[config.mk]
export PLATFORM = ihp-sg13g2
export DESIGN_NAME = interval_event_timer
export DESIGN_NICKNAME = d
export VERILOG_FILES = /design/src/rtl/interval_event_timer_pkg.sv /design/src/rtl/interval_event_timer_tick_prescaler.sv /design/src/rtl/interval_event_timer.sv
export SDC_FILE = /design/constraint.sdc
export NUM_CORES = 1
export LEC_CHECK = 0
export CAP_MARGIN = 20
export CORE_UTILIZATION = 57
export CTS_CLUSTER_SIZE = 7
export DETAILED_ROUTE_END_ITERATION = 6
export DONT_BUFFER_PORTS = 1
export PLACE_DENSITY = 0.89
export RECOVER_POWER = 50
export SLEW_MARGIN = 30
export SYNTH_ARGS = -nofsm -noshare
export SYNTH_HDL_FRONTEND = slang
export SYNTH_SLANG_ARGS = --single-unit
[constraint.sdc]
create_clock -name clk -period 2.1 [get_ports clk]
set_clock_uncertainty 0.15 [all_clocks]
set_input_delay 0 -clock clk [delete_from_list [all_inputs] [get_ports clk]]
set_output_delay 0 -clock clk [all_outputs]
set_load 0.005 [all_outputs]
[src/rtl/interval_event_timer_pkg.sv]
// ---------------------------------------------------------------------------
// interval_event_timer_pkg
//   Shared definitions for the interval event timer:
//     - FSM state encoding (IDLE / RUN)
//     - default parameter values for the timer and its prescaler
//     - saturating-increment helper used by the missed-event counter
// ---------------------------------------------------------------------------
package interval_event_timer_pkg;

    typedef enum logic {
        ST_IDLE = 1'b0,
        ST_RUN  = 1'b1
    } state_e;

    localparam int unsigned DEF_NBITS     = 32;
    localparam int unsigned DEF_PRESCALE  = 0;
    localparam int unsigned DEF_MISS_BITS = 8;
    localparam int unsigned DEF_SEQ_BITS  = 8;

    // Increment that sticks at max_value instead of wrapping.
    // Operates on 32 bits; callers narrower than that cast in and out.
    function automatic logic [31:0] sat_inc(input logic [31:0] value,
                                            input logic [31:0] max_value);
        return (value >= max_value) ? max_value : value + 32'd1;
    endfunction

endpackage

[src/rtl/interval_event_timer_tick_prescaler.sv]
// ---------------------------------------------------------------------------
// tick_prescaler
//   Modulo-(P_PRESCALE+1) counter producing one tick per P_PRESCALE+1
//   enabled clock cycles.
//   Ports:
//     clk    - clock, rising edge
//     reset  - asynchronous active-low reset
//     clr    - synchronous clear of counter and tick (priority over cnten)
//     cnten  - count enable
//     tick   - registered tick, high for one cycle when the counter wraps
//
//   The tick is registered: the cycle in which the counter sits at its
//   maximum produces tick=1 in the following cycle. After a clear the
//   first tick therefore appears P_PRESCALE+1 cycles later, which gives the
//   timer its one-cycle start-up latency.
// ---------------------------------------------------------------------------
module tick_prescaler #(
    parameter int unsigned P_PRESCALE = 0
) (
    input  logic clk,
    input  logic reset,
    input  logic clr,
    input  logic cnten,
    output logic tick
);

    // A 0-bit counter is not legal, so a divide-by-1 still carries one bit
    // that simply never leaves zero.
    localparam int unsigned PW = (P_PRESCALE > 0) ? $clog2(P_PRESCALE + 1) : 1;
    localparam logic [PW-1:0] CNT_MAX = PW'(P_PRESCALE);
    localparam logic [PW-1:0] CNT_ONE = PW'(1);

    logic [PW-1:0] cnt_reg;
    logic          tick_reg;
    logic          at_max;

    assign at_max = (cnt_reg == CNT_MAX);

    always_ff @(posedge clk or negedge reset) begin
        if (!reset) begin
            cnt_reg  <= '0;
            tick_reg <= 1'b0;
        end else if (clr) begin
            cnt_reg  <= '0;
            tick_reg <= 1'b0;
        end else if (cnten) begin
            cnt_reg  <= at_max ? '0 : cnt_reg + CNT_ONE;
            tick_reg <= at_max;
        end else begin
            tick_reg <= 1'b0;
        end
    end

    assign tick = tick_reg;

endmodule

[src/rtl/interval_event_timer.sv]
// ---------------------------------------------------------------------------
// interval_event_timer
//   Programmable interval timer / event source. Counts prescaled ticks up to
//   a latched period and emits an event token on a valid/ready handshake.
//   One-shot or periodic; events that expire while an earlier one is still
//   unconsumed are dropped and counted in a saturating counter.
//   Ports:
//     clk          - clock, rising edge
//     reset        - asynchronous active-low reset
//     cfg_period   - interval length in ticks (0 treated as 1), sampled on start
//     cfg_periodic - 1 = periodic, 0 = one-shot, sampled on start
//     start        - start request, honoured only in IDLE
//     stop         - abort request, outranks start and expire
//     evt_val      - event valid
//     evt_rdy      - consumer ready
//     evt_seq      - sequence number of the presented event
//     busy         - high while running
//     cur_count    - current interval count
//     miss_cnt     - saturating count of dropped events
// ---------------------------------------------------------------------------
module interval_event_timer
    import interval_event_timer_pkg::*;
#(
    parameter int unsigned P_NBITS     = DEF_NBITS,
    parameter int unsigned P_PRESCALE  = DEF_PRESCALE,
    parameter int unsigned P_MISS_BITS = DEF_MISS_BITS,  // at most 32
    parameter int unsigned P_SEQ_BITS  = DEF_SEQ_BITS
) (
    input  logic                   clk,
    input  logic                   reset,
    input  logic [P_NBITS-1:0]     cfg_period,
    input  logic                   cfg_periodic,
    input  logic                   start,
    input  logic                   stop,
    output logic                   evt_val,
    input  logic                   evt_rdy,
    output logic [P_SEQ_BITS-1:0]  evt_seq,
    output logic                   busy,
    output logic [P_NBITS-1:0]     cur_count,
    output logic [P_MISS_BITS-1:0] miss_cnt
);

    localparam logic [P_NBITS-1:0]    CNT_ONE  = P_NBITS'(1);
    localparam logic [P_SEQ_BITS-1:0] SEQ_ONE  = P_SEQ_BITS'(1);
    localparam logic [31:0]           MISS_MAX = 32'((64'd1 << P_MISS_BITS) - 64'd1);

    state_e                   state_reg,    state_next;
    logic [P_NBITS-1:0]       count_reg,    count_next;
    logic [P_NBITS-1:0]       period_reg,   period_next;
    logic                     periodic_reg, periodic_next;
    logic                     evt_val_reg,  evt_val_next;
    logic [P_SEQ_BITS-1:0]    evt_seq_reg,  evt_seq_next;
    logic [P_MISS_BITS-1:0]   miss_reg,     miss_next;
    logic                     busy_reg;

    logic tick;
    logic start_acc;
    logic stop_run;
    logic at_last;
    logic expire;

    assign start_acc = (state_reg == ST_IDLE) && start && !stop;
    assign stop_run  = (state_reg == ST_RUN)  && stop;
    assign at_last   = (count_reg == period_reg - CNT_ONE);
    // stop suppresses the expire entirely: no event and no miss
    assign expire    = (state_reg == ST_RUN) && !stop && tick && at_last;

    tick_prescaler #(
        .P_PRESCALE (P_PRESCALE)
    ) u_prescaler (
        .clk   (clk),
        .reset (reset),
        .clr   (start_acc || stop_run),
        .cnten (state_reg == ST_RUN),
        .tick  (tick)
    );

    // ---------------- next-state / datapath ----------------
    always_comb begin
        state_next    = state_reg;
        count_next    = count_reg;
        period_next   = period_reg;
        periodic_next = periodic_reg;
        evt_val_next  = evt_val_reg;
        evt_seq_next  = evt_seq_reg;
        miss_next     = miss_reg;

        case (state_reg)
            ST_IDLE: begin
                if (start_acc) begin
                    period_next   = (cfg_period == '0) ? CNT_ONE : cfg_period;
                    periodic_next = cfg_periodic;
                    count_next    = '0;
                    miss_next     = '0;
                    state_next    = ST_RUN;
                end
            end
            ST_RUN: begin
                if (stop) begin
                    count_next = '0;
                    state_next = ST_IDLE;
                end else if (tick) begin
                    if (at_last) begin
                        count_next = '0;
                        if (!periodic_reg) begin
                            state_next = ST_IDLE;
                        end
                    end else begin
                        count_next = count_reg + CNT_ONE;
                    end
                end
            end
            default: begin
                state_next = ST_IDLE;
            end
        endcase

        // Handshake runs regardless of state so a pending event survives stop.
        if (evt_val_reg && evt_rdy) begin
            evt_val_next = 1'b0;
        end

        // A slot is free if nothing is pending or the pending one is being
        // consumed this very cycle; otherwise the new event is dropped.
        if (expire) begin
            if (!evt_val_reg || evt_rdy) begin
                evt_val_next = 1'b1;
                evt_seq_next = evt_seq_reg + SEQ_ONE;
            end else begin
                miss_next = P_MISS_BITS'(sat_inc(32'(miss_reg), MISS_MAX));
            end
        end
    end

    // ---------------- state registers ----------------
    always_ff @(posedge clk or negedge reset) begin
        if (!reset) begin
            state_reg    <= ST_IDLE;
            count_reg    <= '0;
            period_reg   <= CNT_ONE;
            periodic_reg <= 1'b0;
            evt_val_reg  <= 1'b0;
            evt_seq_reg  <= '0;
            miss_reg     <= '0;
            busy_reg     <= 1'b0;
        end else begin
            state_reg    <= state_next;
            count_reg    <= count_next;
            period_reg   <= period_next;
            periodic_reg <= periodic_next;
            evt_val_reg  <= evt_val_next;
            evt_seq_reg  <= evt_seq_next;
            miss_reg     <= miss_next;
            busy_reg     <= (state_next == ST_RUN);
        end
    end

    assign evt_val   = evt_val_reg;
    assign evt_seq   = evt_seq_reg;
    assign busy      = busy_reg;
    assign cur_count = count_reg;
    assign miss_cnt  = miss_reg;

endmodule

# == Word-level counts from Yosys, hierarchy flattened ==
# Cells that the tools add are included.
# classes
add_sub_neg,5
n_lt_le_gt_ge,1
n_eq_ne,3
mux,25
n_bitwise,2
reduce_logical,16
# ops
operator,n
$mux 32,5
$pmux 32 s2,1
$mux 8,5
$add 32x1->32 const B,1
$eq 32x32->1,1
$logic_not 32->1,1
$sub 32x1->32 const B,1
$add 8x1->8 const B,2
$mux 1,13
$ge 8x8->1 const B,1
$logic_and 1x1->1,7
$reduce_and 2->1,3
$ne 3x2->1 const B,1
$logic_not 1->1,2
$logic_or 1x1->1,2
$ne 2x2->1 const B,1
$not 1->1,2
$pmux 1 s2,1
$reduce_bool 2->1,1
$add 1x1->1 const B,1
# totals
reg_bits,85
inputBits,38
wordCells,61

# == Depth between registers and ports, before layout ==
# Gate-level depths: netlist of run 1.
# logic_depth
ltp_word,7
mapped_depth,13
depth_no_buf,9

# == Hierarchy ==
# A second synthesis of run 1 with hierarchy kept.
# hier_totals
cells_unflattened,547
area_unflattened_um2,9324.0
# by_module_without_submodules
module,instances,cells_per_inst,area_per_inst_um2
interval_event_timer,1,545,9262.3
tick_prescaler,1,2,61.7

# == Worst setup path after synthesis of run 1 ==
# OpenSTA, ideal clock, no wires.
# synth_path
path_kind,reg-to-reg
startpoint,reg period_reg[8]
endpoint,reg miss_reg[0] (netlist: miss_cnt[0])
arrival_ns,1.879
required_ns,1.828
slack_ns,-0.051
path_stages_with_launch,12
n_path_buf,2
period_less_slack_ns,2.151
path_cell_list,dfrbpq_1 > buf_8 > nor4_2 > nand2_2 > nor4_1 > mux2_2 > nor4_2 > nand4_1 > nor2_2 > and2_1 > buf_4 > mux2_1
# synth_between
elab_chain_len,4
# synth_lines
item,line_no,rtl
start: declaration,interval_event_timer.sv:49,"logic [P_NBITS-1:0] period_reg, period_next;"
start signal: assignment,interval_event_timer.sv:149,period_reg <= period_next;
$sub 32x1->32,interval_event_timer.sv:64,assign at_last = (count_reg == period_reg - CNT_ONE);
$eq 32x32->1,interval_event_timer.sv:64,
$logic_and 1x1->1,interval_event_timer.sv:66,assign expire = (state_reg == ST_RUN) && !stop && tick && at_last;
$mux 8,interval_event_timer.sv:125,if (expire) begin
via miss_next[0],interval_event_timer.sv:53,"logic [P_MISS_BITS-1:0] miss_reg, miss_next;"
end signal: assignment,interval_event_timer.sv:153,miss_reg <= miss_next;
end: declaration,interval_event_timer.sv:53,
# The timed path passes the listed nets, and every way through them passes these cells.
# A chain may end at the register's enable or synchronous reset.

# == Final worst setup path of run 1 ==
# layout_path
startpoint,reg period_reg[6]
endpoint,reg miss_reg[3] (netlist: miss_cnt[3])
# Same word-level chain as after synthesis.

==> run metrics, run 1 <==
status finished, violations left; violated checks fanout limit, setup timing; vias in the first global route between 4000 and 5000; Inserted Clock Buffers 17; Pleak ~370 nW; max_cap viols 0; vias per cell roughly 7.3; Synth Flop Type dfrbpq_1; GR Util Metal4 0.0142; syn_area_per_cell ~18 sq um; wl on Metal2 ~11 mm; Metal2 Use GR 0.304; RSZ-0062 raised after global routing yes; Post-Synthesis Cell Area about 8800 sq um; Seq/Total Area, Yosys 0.465; tap cells 0; Critical Path End Type flip-flop; maximum VDD drop between 5 and 6 mV; IO Port Bufs 0; post-route DRC violation count 0; ANT nets after route 0; f_max ~0.4 GHz; busiest grt layer Metal2; I/O pin total 88; die area approximately 25000 sq um; Max FO, Critical Path 7; Initial Util 0.588; share of the synthesized area in the top cell type 0.465; Synth area leader dfrbpq_1; Gate Count Post-Synth 499; syn_nets 537; Worst-path clk slew about 0.04 ns; Max Slew Vio Count 0; Iteration-0 DRC Markers between 400 and 500; final setup vio count 50; Metal4 wire length between 2 and 3 mm; max_slew headroom 0.539; Tightest Hold Check Type input port to flip-flop; drt first pass iters 4; first-pass GRT wire length approximately 32 mm; yosys warns 1; Syn-to-layout area delta 19.0%; crit path launch type flip-flop; worst reg2reg setup slack -0.36 ns; clock buffer depth 2; max-fanout violation count 2; Placement Setup Slack -0.0995 ns; fillers ~600; H-tree depth 4; Yosys reg bits 84; WS Path Type flip-flop to flip-flop; worst path required time 2.13 ns; Total Wirelength about 22 mm; total gr overflow 0; Nets around 660; Die X roughly 160 um; crit share post-route 1.17; die height 160 um; Metal3 Routed Length between 8 and 9 mm; CTS tree built; root buf cell buf_4; total number of vias 4610; placed cell area around 9100 sq um; wire per inst 34.0 um; TritonCTS Sinks between 80 and 90; Clk Latency, worst-skew pair about 0.34 ns; crit path DAT approximately 2.5 ns; synth unique cells 37; Final Wtd Congestion 0.520; Worst Max-Slew Pin Slew roughly 1.2 ns; Hold Fails Final Rpt 0; Sum Neg Setup Slack -13.48 ns; DP Wirelength between 10 and 15 mm; GRT Util Overall 0.111; core box area 15000 sq um; largest net degree at the start of global routing between 80 and 90; final setup margin -0.365 ns; initial antenna violation count 0; top cells by area, synth dfrbpq_1 47%, xnor2_1 6.9%, mux2_1 6.6%; Ant. Diodes 0; Metal3 Usage GRT 0.146; share of cells above drive strength 1 0.123; min Tclk post-route about 2.5 ns; Design Area, Final 10500 sq um; pwr dens approximately 400 nW/um^2; row count 32
[report_power, final]
part | internal, mW | switching, mW
combinational | 0.346 | 0.362
clock | 0.592 | 0.447
sequential | 2.36 | 0.0946
[synthesized netlist by cell type, types with 12 or more instances]
library cell and number:
o21ai_1 13, xor2_1 28, mux2_1 32, and2_1 12, dfrbpq_1 84, nor3_1 14
nor4_1 13, nand4_1 23, inv_1 24, nor2_1 53, nand3_1 17, xnor2_1 42
nand2_1 23
[timing repair]
| action | 4_1_cts | 5_1_grt |
|---|---|---|
| endpoints found under the hold margin | 143 | 84 |
| hold buffers | 37 | 2 |
| pin swaps | 22 | 17 |
| setup endpoints to repair | 46 | 50 |
| setup buffers | 11 | 15 |
| resized for setup | 13 | 12 |
[critical path: stages, from the launching register on]
cell and delay, ns:
dfrbpq_2 0.22, nor4_2 0.24, nand4_1 0.17, buf_2 0.13, buf_1 0.09, nor3_2 0.15
nand4_1 0.15, nand4_1 0.08, nand4_1 0.18, buf_1 0.16, nor2_2 0.14, buf_1 0.11
nand4_1 0.13, a221oi_1 0.20
[routing by layer]
metal	part of all wire	vias up
Metal5	0.00042	-
Metal4	0.12	5
Metal3	0.38	368
Metal2	0.50	2178
Metal1	-	2059
[layout by cell type (no fill, tap or decap), types with 13 or more instances in the layout]
cell type,n
xor2_1,28
nand4_1,23
nand3_1,17
dlygate4sd3_1,38
nand2_1,23
xnor2_1,42
o21ai_1,13
dfrbpq_1,82
buf_1,73
inv_1,36
buf_8,21
buf_2,17
nor2_1,51
mux2_1,32
[final cells by class]
type	instances	area [sq um]	share of cell area
multi-input cells	363	4370	0.415
flip-flops and latches	84	4120	0.391
repair buffers	135	1450	0.138
clock buffers	17	392	0.0372
inverters	24	131	0.0124
clock inverters	12	65.3	0.00620
[per-stage QoR]
stage / total power, mW / util / std cells / hold WS, ns
finish: 4.20 / 0.700 / 635 / 0.0197
global route: 4.33 / 0.700 / 635 / 0.00977
CTS: 4.10 / 0.687 / 618 / -0.373
detailed placement: 3.02 / 0.606 / 541 / -0.0460
global placement: 2.98 / 0.606 / 541 / -0.0491
floorplan: 2.86 / - / 499 / -0.0546
[cells by family (layout without fill, tap and decap cells)]
kind of cell / after synthesis / in the layout / share of synthesized area
muxes: 42 / 42 / 0.0882
and+or+nand+nor: 219 / 219 / 0.242
buffers and inverters: 52 / 188 / 0.0494
AOI/OAI and AO/OA: 32 / 32 / 0.0410
xor gates and xnor gates: 70 / 70 / 0.115
DFF: 84 / 84 / 0.465
[worst paths after layout]
path                                     start             end  cells past startpoint
max in group asynchronous                reset   cur_count[22]                      2
worst min register to register      evt_seq[7]      evt_seq[7]                      1
min in group asynchronous                reset     miss_cnt[6]                      2
worst min-delay path            cfg_period[27]  period_reg[27]                      3
worst max-delay path             period_reg[6]     miss_cnt[3]                     13
worst max register to register   period_reg[6]     miss_cnt[3]                     13
No activity file was read; power rests on OpenSTA's default activity.
==> inputs of run 2 (changes only) <==
CELL_PAD_IN_SITES_DETAIL_PLACEMENT = 1   (was default)
CELL_PAD_IN_SITES_GLOBAL_PLACEMENT = 2   (was default)
CORE_UTILIZATION = 39   (was 57)
CTS_BUF_LIST = sg13g2_buf_4 sg13g2_buf_8   (was default)
PLACE_DENSITY = 0.9   (was 0.89)
==> run 2 against run 1 <==
  * The run still ends with fanout limit, setup timing unresolved
  * First-iteration DRC count shrank 24%
  * Setup slack improved by 0.18 ns
  * Fmax is 8.0% higher
  * Register-to-register slack gained 0.18 ns
  * Die area grew 35%
==> run metrics, run 2 (synthesis results as in run 1) <==
status finished, violations left; first-pass GRT wire length roughly 32 mm; row count 39; Max FO, Critical Path 6; Layout Cells excl Fill about 640; RSZ-0062 raised after global routing yes; core box area roughly 22000 sq um; Clk Latency, worst-skew pair about 0.23 ns; GRT Util Overall 0.0833; register area 4120 sq um; min Tclk post-route roughly 2.3 ns; crit path DAT 2.22 ns; die height roughly 190 um; final setup margin -0.183 ns; Syn-to-layout area delta 22.3%; share of cells above drive strength 1 0.180; Critical Path End Type flip-flop; fillers 1445; Final Wtd Congestion around 0.50; multi-input logic area 4470 sq um; WS Path Type flip-flop to flip-flop; final setup vio count 49; Max Slew Vio Count 0; tap cells 0; crit path launch type flip-flop; initial antenna violation count 0; busiest grt layer Metal2; crit share post-route 1.09; TritonCTS Sinks 84; Total Wirelength around 21 mm; Inserted Clock Buffers 17; vias in the first global route roughly 4400; Metal3 Usage GRT 0.119; Pleak 716 nW; max_slew headroom 0.522; Metal2 Use GR 0.225; worst path required time between 2 and 2.5 ns; Initial Util 0.400; ANT nets after route 0; Sum Neg Setup Slack -5.51 ns; pwr dens slightly below 400 nW/um^2; Worst Max-Slew Pin Slew about 1.2 ns; Final Power between 4 and 5 mW; GR Util Metal4 0.000651; max_cap viols 0; f_max about 0.44 GHz; DP Wirelength about 15 mm; maximum VDD drop approximately 6.0 mV; die area 34500 sq um; largest net degree at the start of global routing between 80 and 90; Nets 663; most frequent cells in the layout 81 x dfrbpq_1, 68 x buf_1, 42 x xnor2_1; Worst-path clk slew 0.03 ns; max-fanout violation count 2; total gr overflow 0; commonest non-fill, non-tap cell in the layout dfrbpq_1; root buf cell buf_8; Ant. Diodes 0; wire per inst approximately 33 um; violated checks fanout limit, setup timing; post-route DRC violation count 0; Die X around 190 um; worst reg2reg setup slack -0.18 ns; IO Port Bufs 0; drt first pass iters 4; Iteration-0 DRC Markers ~320; CTS tree built; total number of vias roughly 4200; H-tree depth 4; DP Cell Count ~550; I/O pin total 88; clock buffer depth 2; Tightest Hold Check Type input port to flip-flop; Hold Fails Final Rpt 0; vias per cell about 6.5
run 2: metal layers:
metal	wire length, um	share of wire
Metal5	0	0
Metal4	674	0.032
Metal3	8480	0.41
Metal2	11700	0.56
run 2: final cells by class:
cell class              instances  area share
flip-flops and latches         84       0.381
clock buffers                  17      0.0370
repair buffers                135       0.151
clock inverters                12     0.00603
inverters                      24      0.0121
multi-input cells             363       0.413
run 2: power breakdown:
part	internal, mW	switching (mW)	total, mW
logic	0.385	0.349	0.734
clock network	0.607	0.457	1.06
registers	2.36	0.0822	2.44
run 2: through the flow:
stage / hold slack, ns / utilization / setup WS, ns / instance area [sq um]
floorplan: -0.0546 / - / 0.00192 / 8850
global placement: -0.0473 / 0.417 / -0.164 / 9240
detailed placement: -0.0414 / 0.417 / -0.187 / 9240
CTS: -0.213 / 0.480 / -0.117 / 10600
global route: 0.0862 / 0.489 / -0.329 / 10800
finish: 0.113 / 0.489 / -0.183 / 10800
run 2: worst paths after layout:
path	endpoint	startpoint	cells after the start
setup reg to reg	miss_cnt[3]	period_reg[6]	12
min in group asynchronous	miss_cnt[6]	reset	2
hold reg to reg	evt_seq[7]	evt_seq[7]	1
setup / recovery	miss_cnt[3]	period_reg[6]	12
max in group asynchronous	period_reg[10]	reset	2
hold / removal	periodic_reg	cfg_periodic	2
run 2: timing repair:
| item | 4_1_cts | 5_1_grt |
|---|---|---|
| setup endpoints to repair | 48 | 50 |
| pin swaps | 45 | 22 |
| gates cloned | 0 | 0 |
| gates resized for setup | 44 | 20 |
| hold endpoints to repair | 128 | 84 |
| hold buffers | 37 | 2 |
| setup buffers | 9 | 9 |
run 2: critical path, stage by stage (launching register included):
cell,delay (ns)
dfrbpq_2,0.21
nor4_2,0.18
nand3_1,0.11
buf_4,0.11
or3_2,0.18
a221oi_1,0.16
and4_1,0.20
nand4_1,0.16
buf_4,0.12
nor2_2,0.11
buf_8,0.11
nand4_1,0.15
a221oi_1,0.18
==> inputs of run 3 (changes only) <==
ABC_AREA = 1   (was default)
CORE_UTILIZATION = 36   (was 39)
PLACE_DENSITY = 0.89   (was 0.9)
==> run 3 against run 2 <==
  * The flow still finishes with violations (fanout limit, setup timing)
  * Clock power is essentially flat
  * Final area grew 7.3%
  * Critical path depth grew 12
  * Fmax shrank 30%
  * Setup slack lost 0.96 ns
  * Area after synthesis shrank 1.0%
  * Synthesized cell count grew 25%
==> run metrics, run 3 <==
pwr dens 358 nW/um^2; Worst-path clk slew ~0.030 ns; drt first pass iters 4; Critical R2R Launch period_reg[0]; max_slew headroom 0.885; f_max 0.308 GHz; share of the synthesized area in the top cell type 0.470; syn_nets between 600 and 700; Tightest Hold Check Type input port to flip-flop; final setup vio count 50; Post-Synthesis Cell Area just under 9000 sq um; status finished, violations left; post-route DRC violation count 0; Die X 191 um; synth unique cells 29; net switching power figure slightly below 900 uW; Total Wirelength approximately 21 mm; Critical Path End Type flip-flop; register area between 4000 and 5000 sq um; switching share of power 0.209; reg2reg path depth 24; share of total power in the clock network 0.256; die area approximately 36000 sq um; crit-path max cell delay approximately 0.2 ns; Gate Count Post-Synth 625; die height approximately 190 um; crit share post-route 1.54; CP most frequent cell nor3_2; Final Wtd Congestion between 0.4 and 0.5; Design Area, Final roughly 12000 sq um; Nets around 890; vias in the first global route ~5000; worst reg2reg setup slack -1.14 ns; CTS tree built; register share of total power 0.582; crit path launch type flip-flop; Synth area leader dfrbpq_1; Iteration-0 DRC Markers around 180; internal power approximately 3.3 mW; worst r2r dst miss_cnt[2]; vias per cell around 5.5; WHS Path Cells 3; total number of vias 4780; worst path required time around 2.1 ns; DP Wirelength between 15 and 20 mm; crit-path cells inv_4 > nor3_2 > nand4_1 > buf_2 > nor3_2 > nand4_1 > buf_2 > nor3_2 > nand4_1 > nor3_2 > nand4_1 > nor3_2 > nand4_1 > buf_2 > nor3_2 > nand4_1 > xnor2_1 > nor2_2 > nand3_1 > buf_4 > nor3_2 > buf_8 > nand3_1 > nand2_1; Pleak approximately 710 nW; crit path DAT ~3.2 ns; fillers 1723; clock buffer depth 2; Clk Latency, worst-skew pair 0.24 ns; maximum VDD drop 5.69 mV; I/O pin total 88; Yosys reg bits 84; total gr overflow 0; crit path launch period_reg[0]; Ant. Diodes 0; violated checks fanout limit, setup timing; Hold Fails Final Rpt 0; tap cells 0; core box area between 20000 and 25000 sq um; Syn-to-layout area delta 32.6%; combinational share of power 0.163; Synth Flop Type dfrbpq_1; busiest grt layer Metal2; share of cells above drive strength 1 0.140; Max FO, Critical Path 8; top cells by area, synth dfrbpq_1 47%, nand2_1 13%, xnor2_1 5.1%; IO Port Bufs 0; Inserted Clock Buffers 17; Max Slew Vio Count 0; final setup margin -1.14 ns; first-pass GRT wire length between 30 and 40 mm; min Tclk post-route around 3.2 ns; Metal2 Use GR 0.219; WS Path Type flip-flop to flip-flop; Sum Neg Setup Slack -55.53 ns; max-fanout violation count 1; max_cap viols 0; Worst Max-Slew Pin Slew 0.288 ns; most common cell in the synthesized netlist nand2_1; wire per inst 24.7 um; ANT nets after route 0; Critical-path top delay cell dfrbpq_2; Initial Util 0.373; syn_area_per_cell ~14 sq um; Metal3 Usage GRT 0.113; root buf cell buf_8; initial antenna violation count 0; most frequent cells after synthesis 161 x nand2_1, 84 x dfrbpq_1, 74 x inv_1, 61 x nor2_1, 45 x nand3_1; multi-input logic area 4340 sq um; row count 40; yosys warns 1; Seq/Total Area, Yosys 0.470; end of the critical path miss_cnt[2]; RSZ-0062 raised after global routing yes; GR Util Metal4 0; commonest non-fill, non-tap cell in the layout buf_1; H-tree depth 4; GRT Util Overall 0.0800; largest net degree at the start of global routing 85; TritonCTS Sinks 84; placed cell area 10000 sq um; most frequent cells in the layout 164 x buf_1, 152 x nand2_1, 89 x inv_1
## run 3: metrics by stage
step	cells	hold slack, ns	worst slack (ns)	total power, mW	utilization
after floorplan	625	-0.0530	-0.964	2.77	-
after global placement	766	-0.0461	-1.26	2.94	0.426
after detailed placement	766	-0.0433	-1.34	2.97	0.426
after CTS	848	0.0377	-1.15	4.16	0.484
after global routing	867	0.0647	-1.50	4.34	0.494
final	867	0.0419	-1.14	4.15	0.494
## run 3: final cells by class
type,count,area share
clock inverter,15,0.00703
sequential,84,0.355
inverter,77,0.0372
timing repair buffer,227,0.194
multi-input combinational,447,0.373
clock buffer,17,0.0345
## run 3: how the worst min path moves through the flow
stage | end | startpoint | slack, ns
floorplan | busy | reset | -0.05
finish | period_reg[31] | start | 0.04
global route | period_reg[31] | start | 0.06
CTS | period_reg[31] | start | 0.04
global placement | period_reg[26] | cfg_period[26] | -0.05
detailed placement | period_reg[5] | cfg_period[5] | -0.04
## run 3: power by group through the flow
stage	Sequential, mW	Combinational [mW]	Clock [mW]
after detailed placement	2.43	0.533	0
after CTS	2.43	0.645	1.08
after global routing	2.43	0.755	1.15
final	2.42	0.675	1.06
after global placement	2.43	0.510	0
after floorplan	2.43	0.343	0
## run 3: worst max-delay path: cells and delay by family (launching register included)
kind          cells  cell delay (ns)
flops             1             0.20
buf+inv           6             0.62
simple gates     17             1.99
xor+xnor          1             0.15
## run 3: metal layers
layer | vias to the layer above | wire length, um
Metal3 | 63 | 8670
Metal4 | 4 | 327
Metal2 | 2170 | 12400
Metal5 | - | 10
Metal1 | 2543 | -
## run 3: cell families (layout without fill, tap and decap cells)
group	after synthesis	in the layout	synth area share
AND/OR/NAND/NOR	362	362	0.345
multiplexers	5	5	0.0104
flip-flops	84	84	0.470
XOR/XNOR	36	36	0.0597
AO/OA/AOI/OAI	44	44	0.0458
buffers and inverters	94	336	0.0696
## run 3: what timing repair did
| action | in CTS | in global routing |
|---|---|---|
| pin swaps | 11 | 17 |
| hold buffers | 38 | 0 |
| endpoints found under the setup margin | 50 | 50 |
| gates resized for setup | 24 | 13 |
| setup buffers | 12 | 4 |
| endpoints found under the hold margin | 135 | 0 |
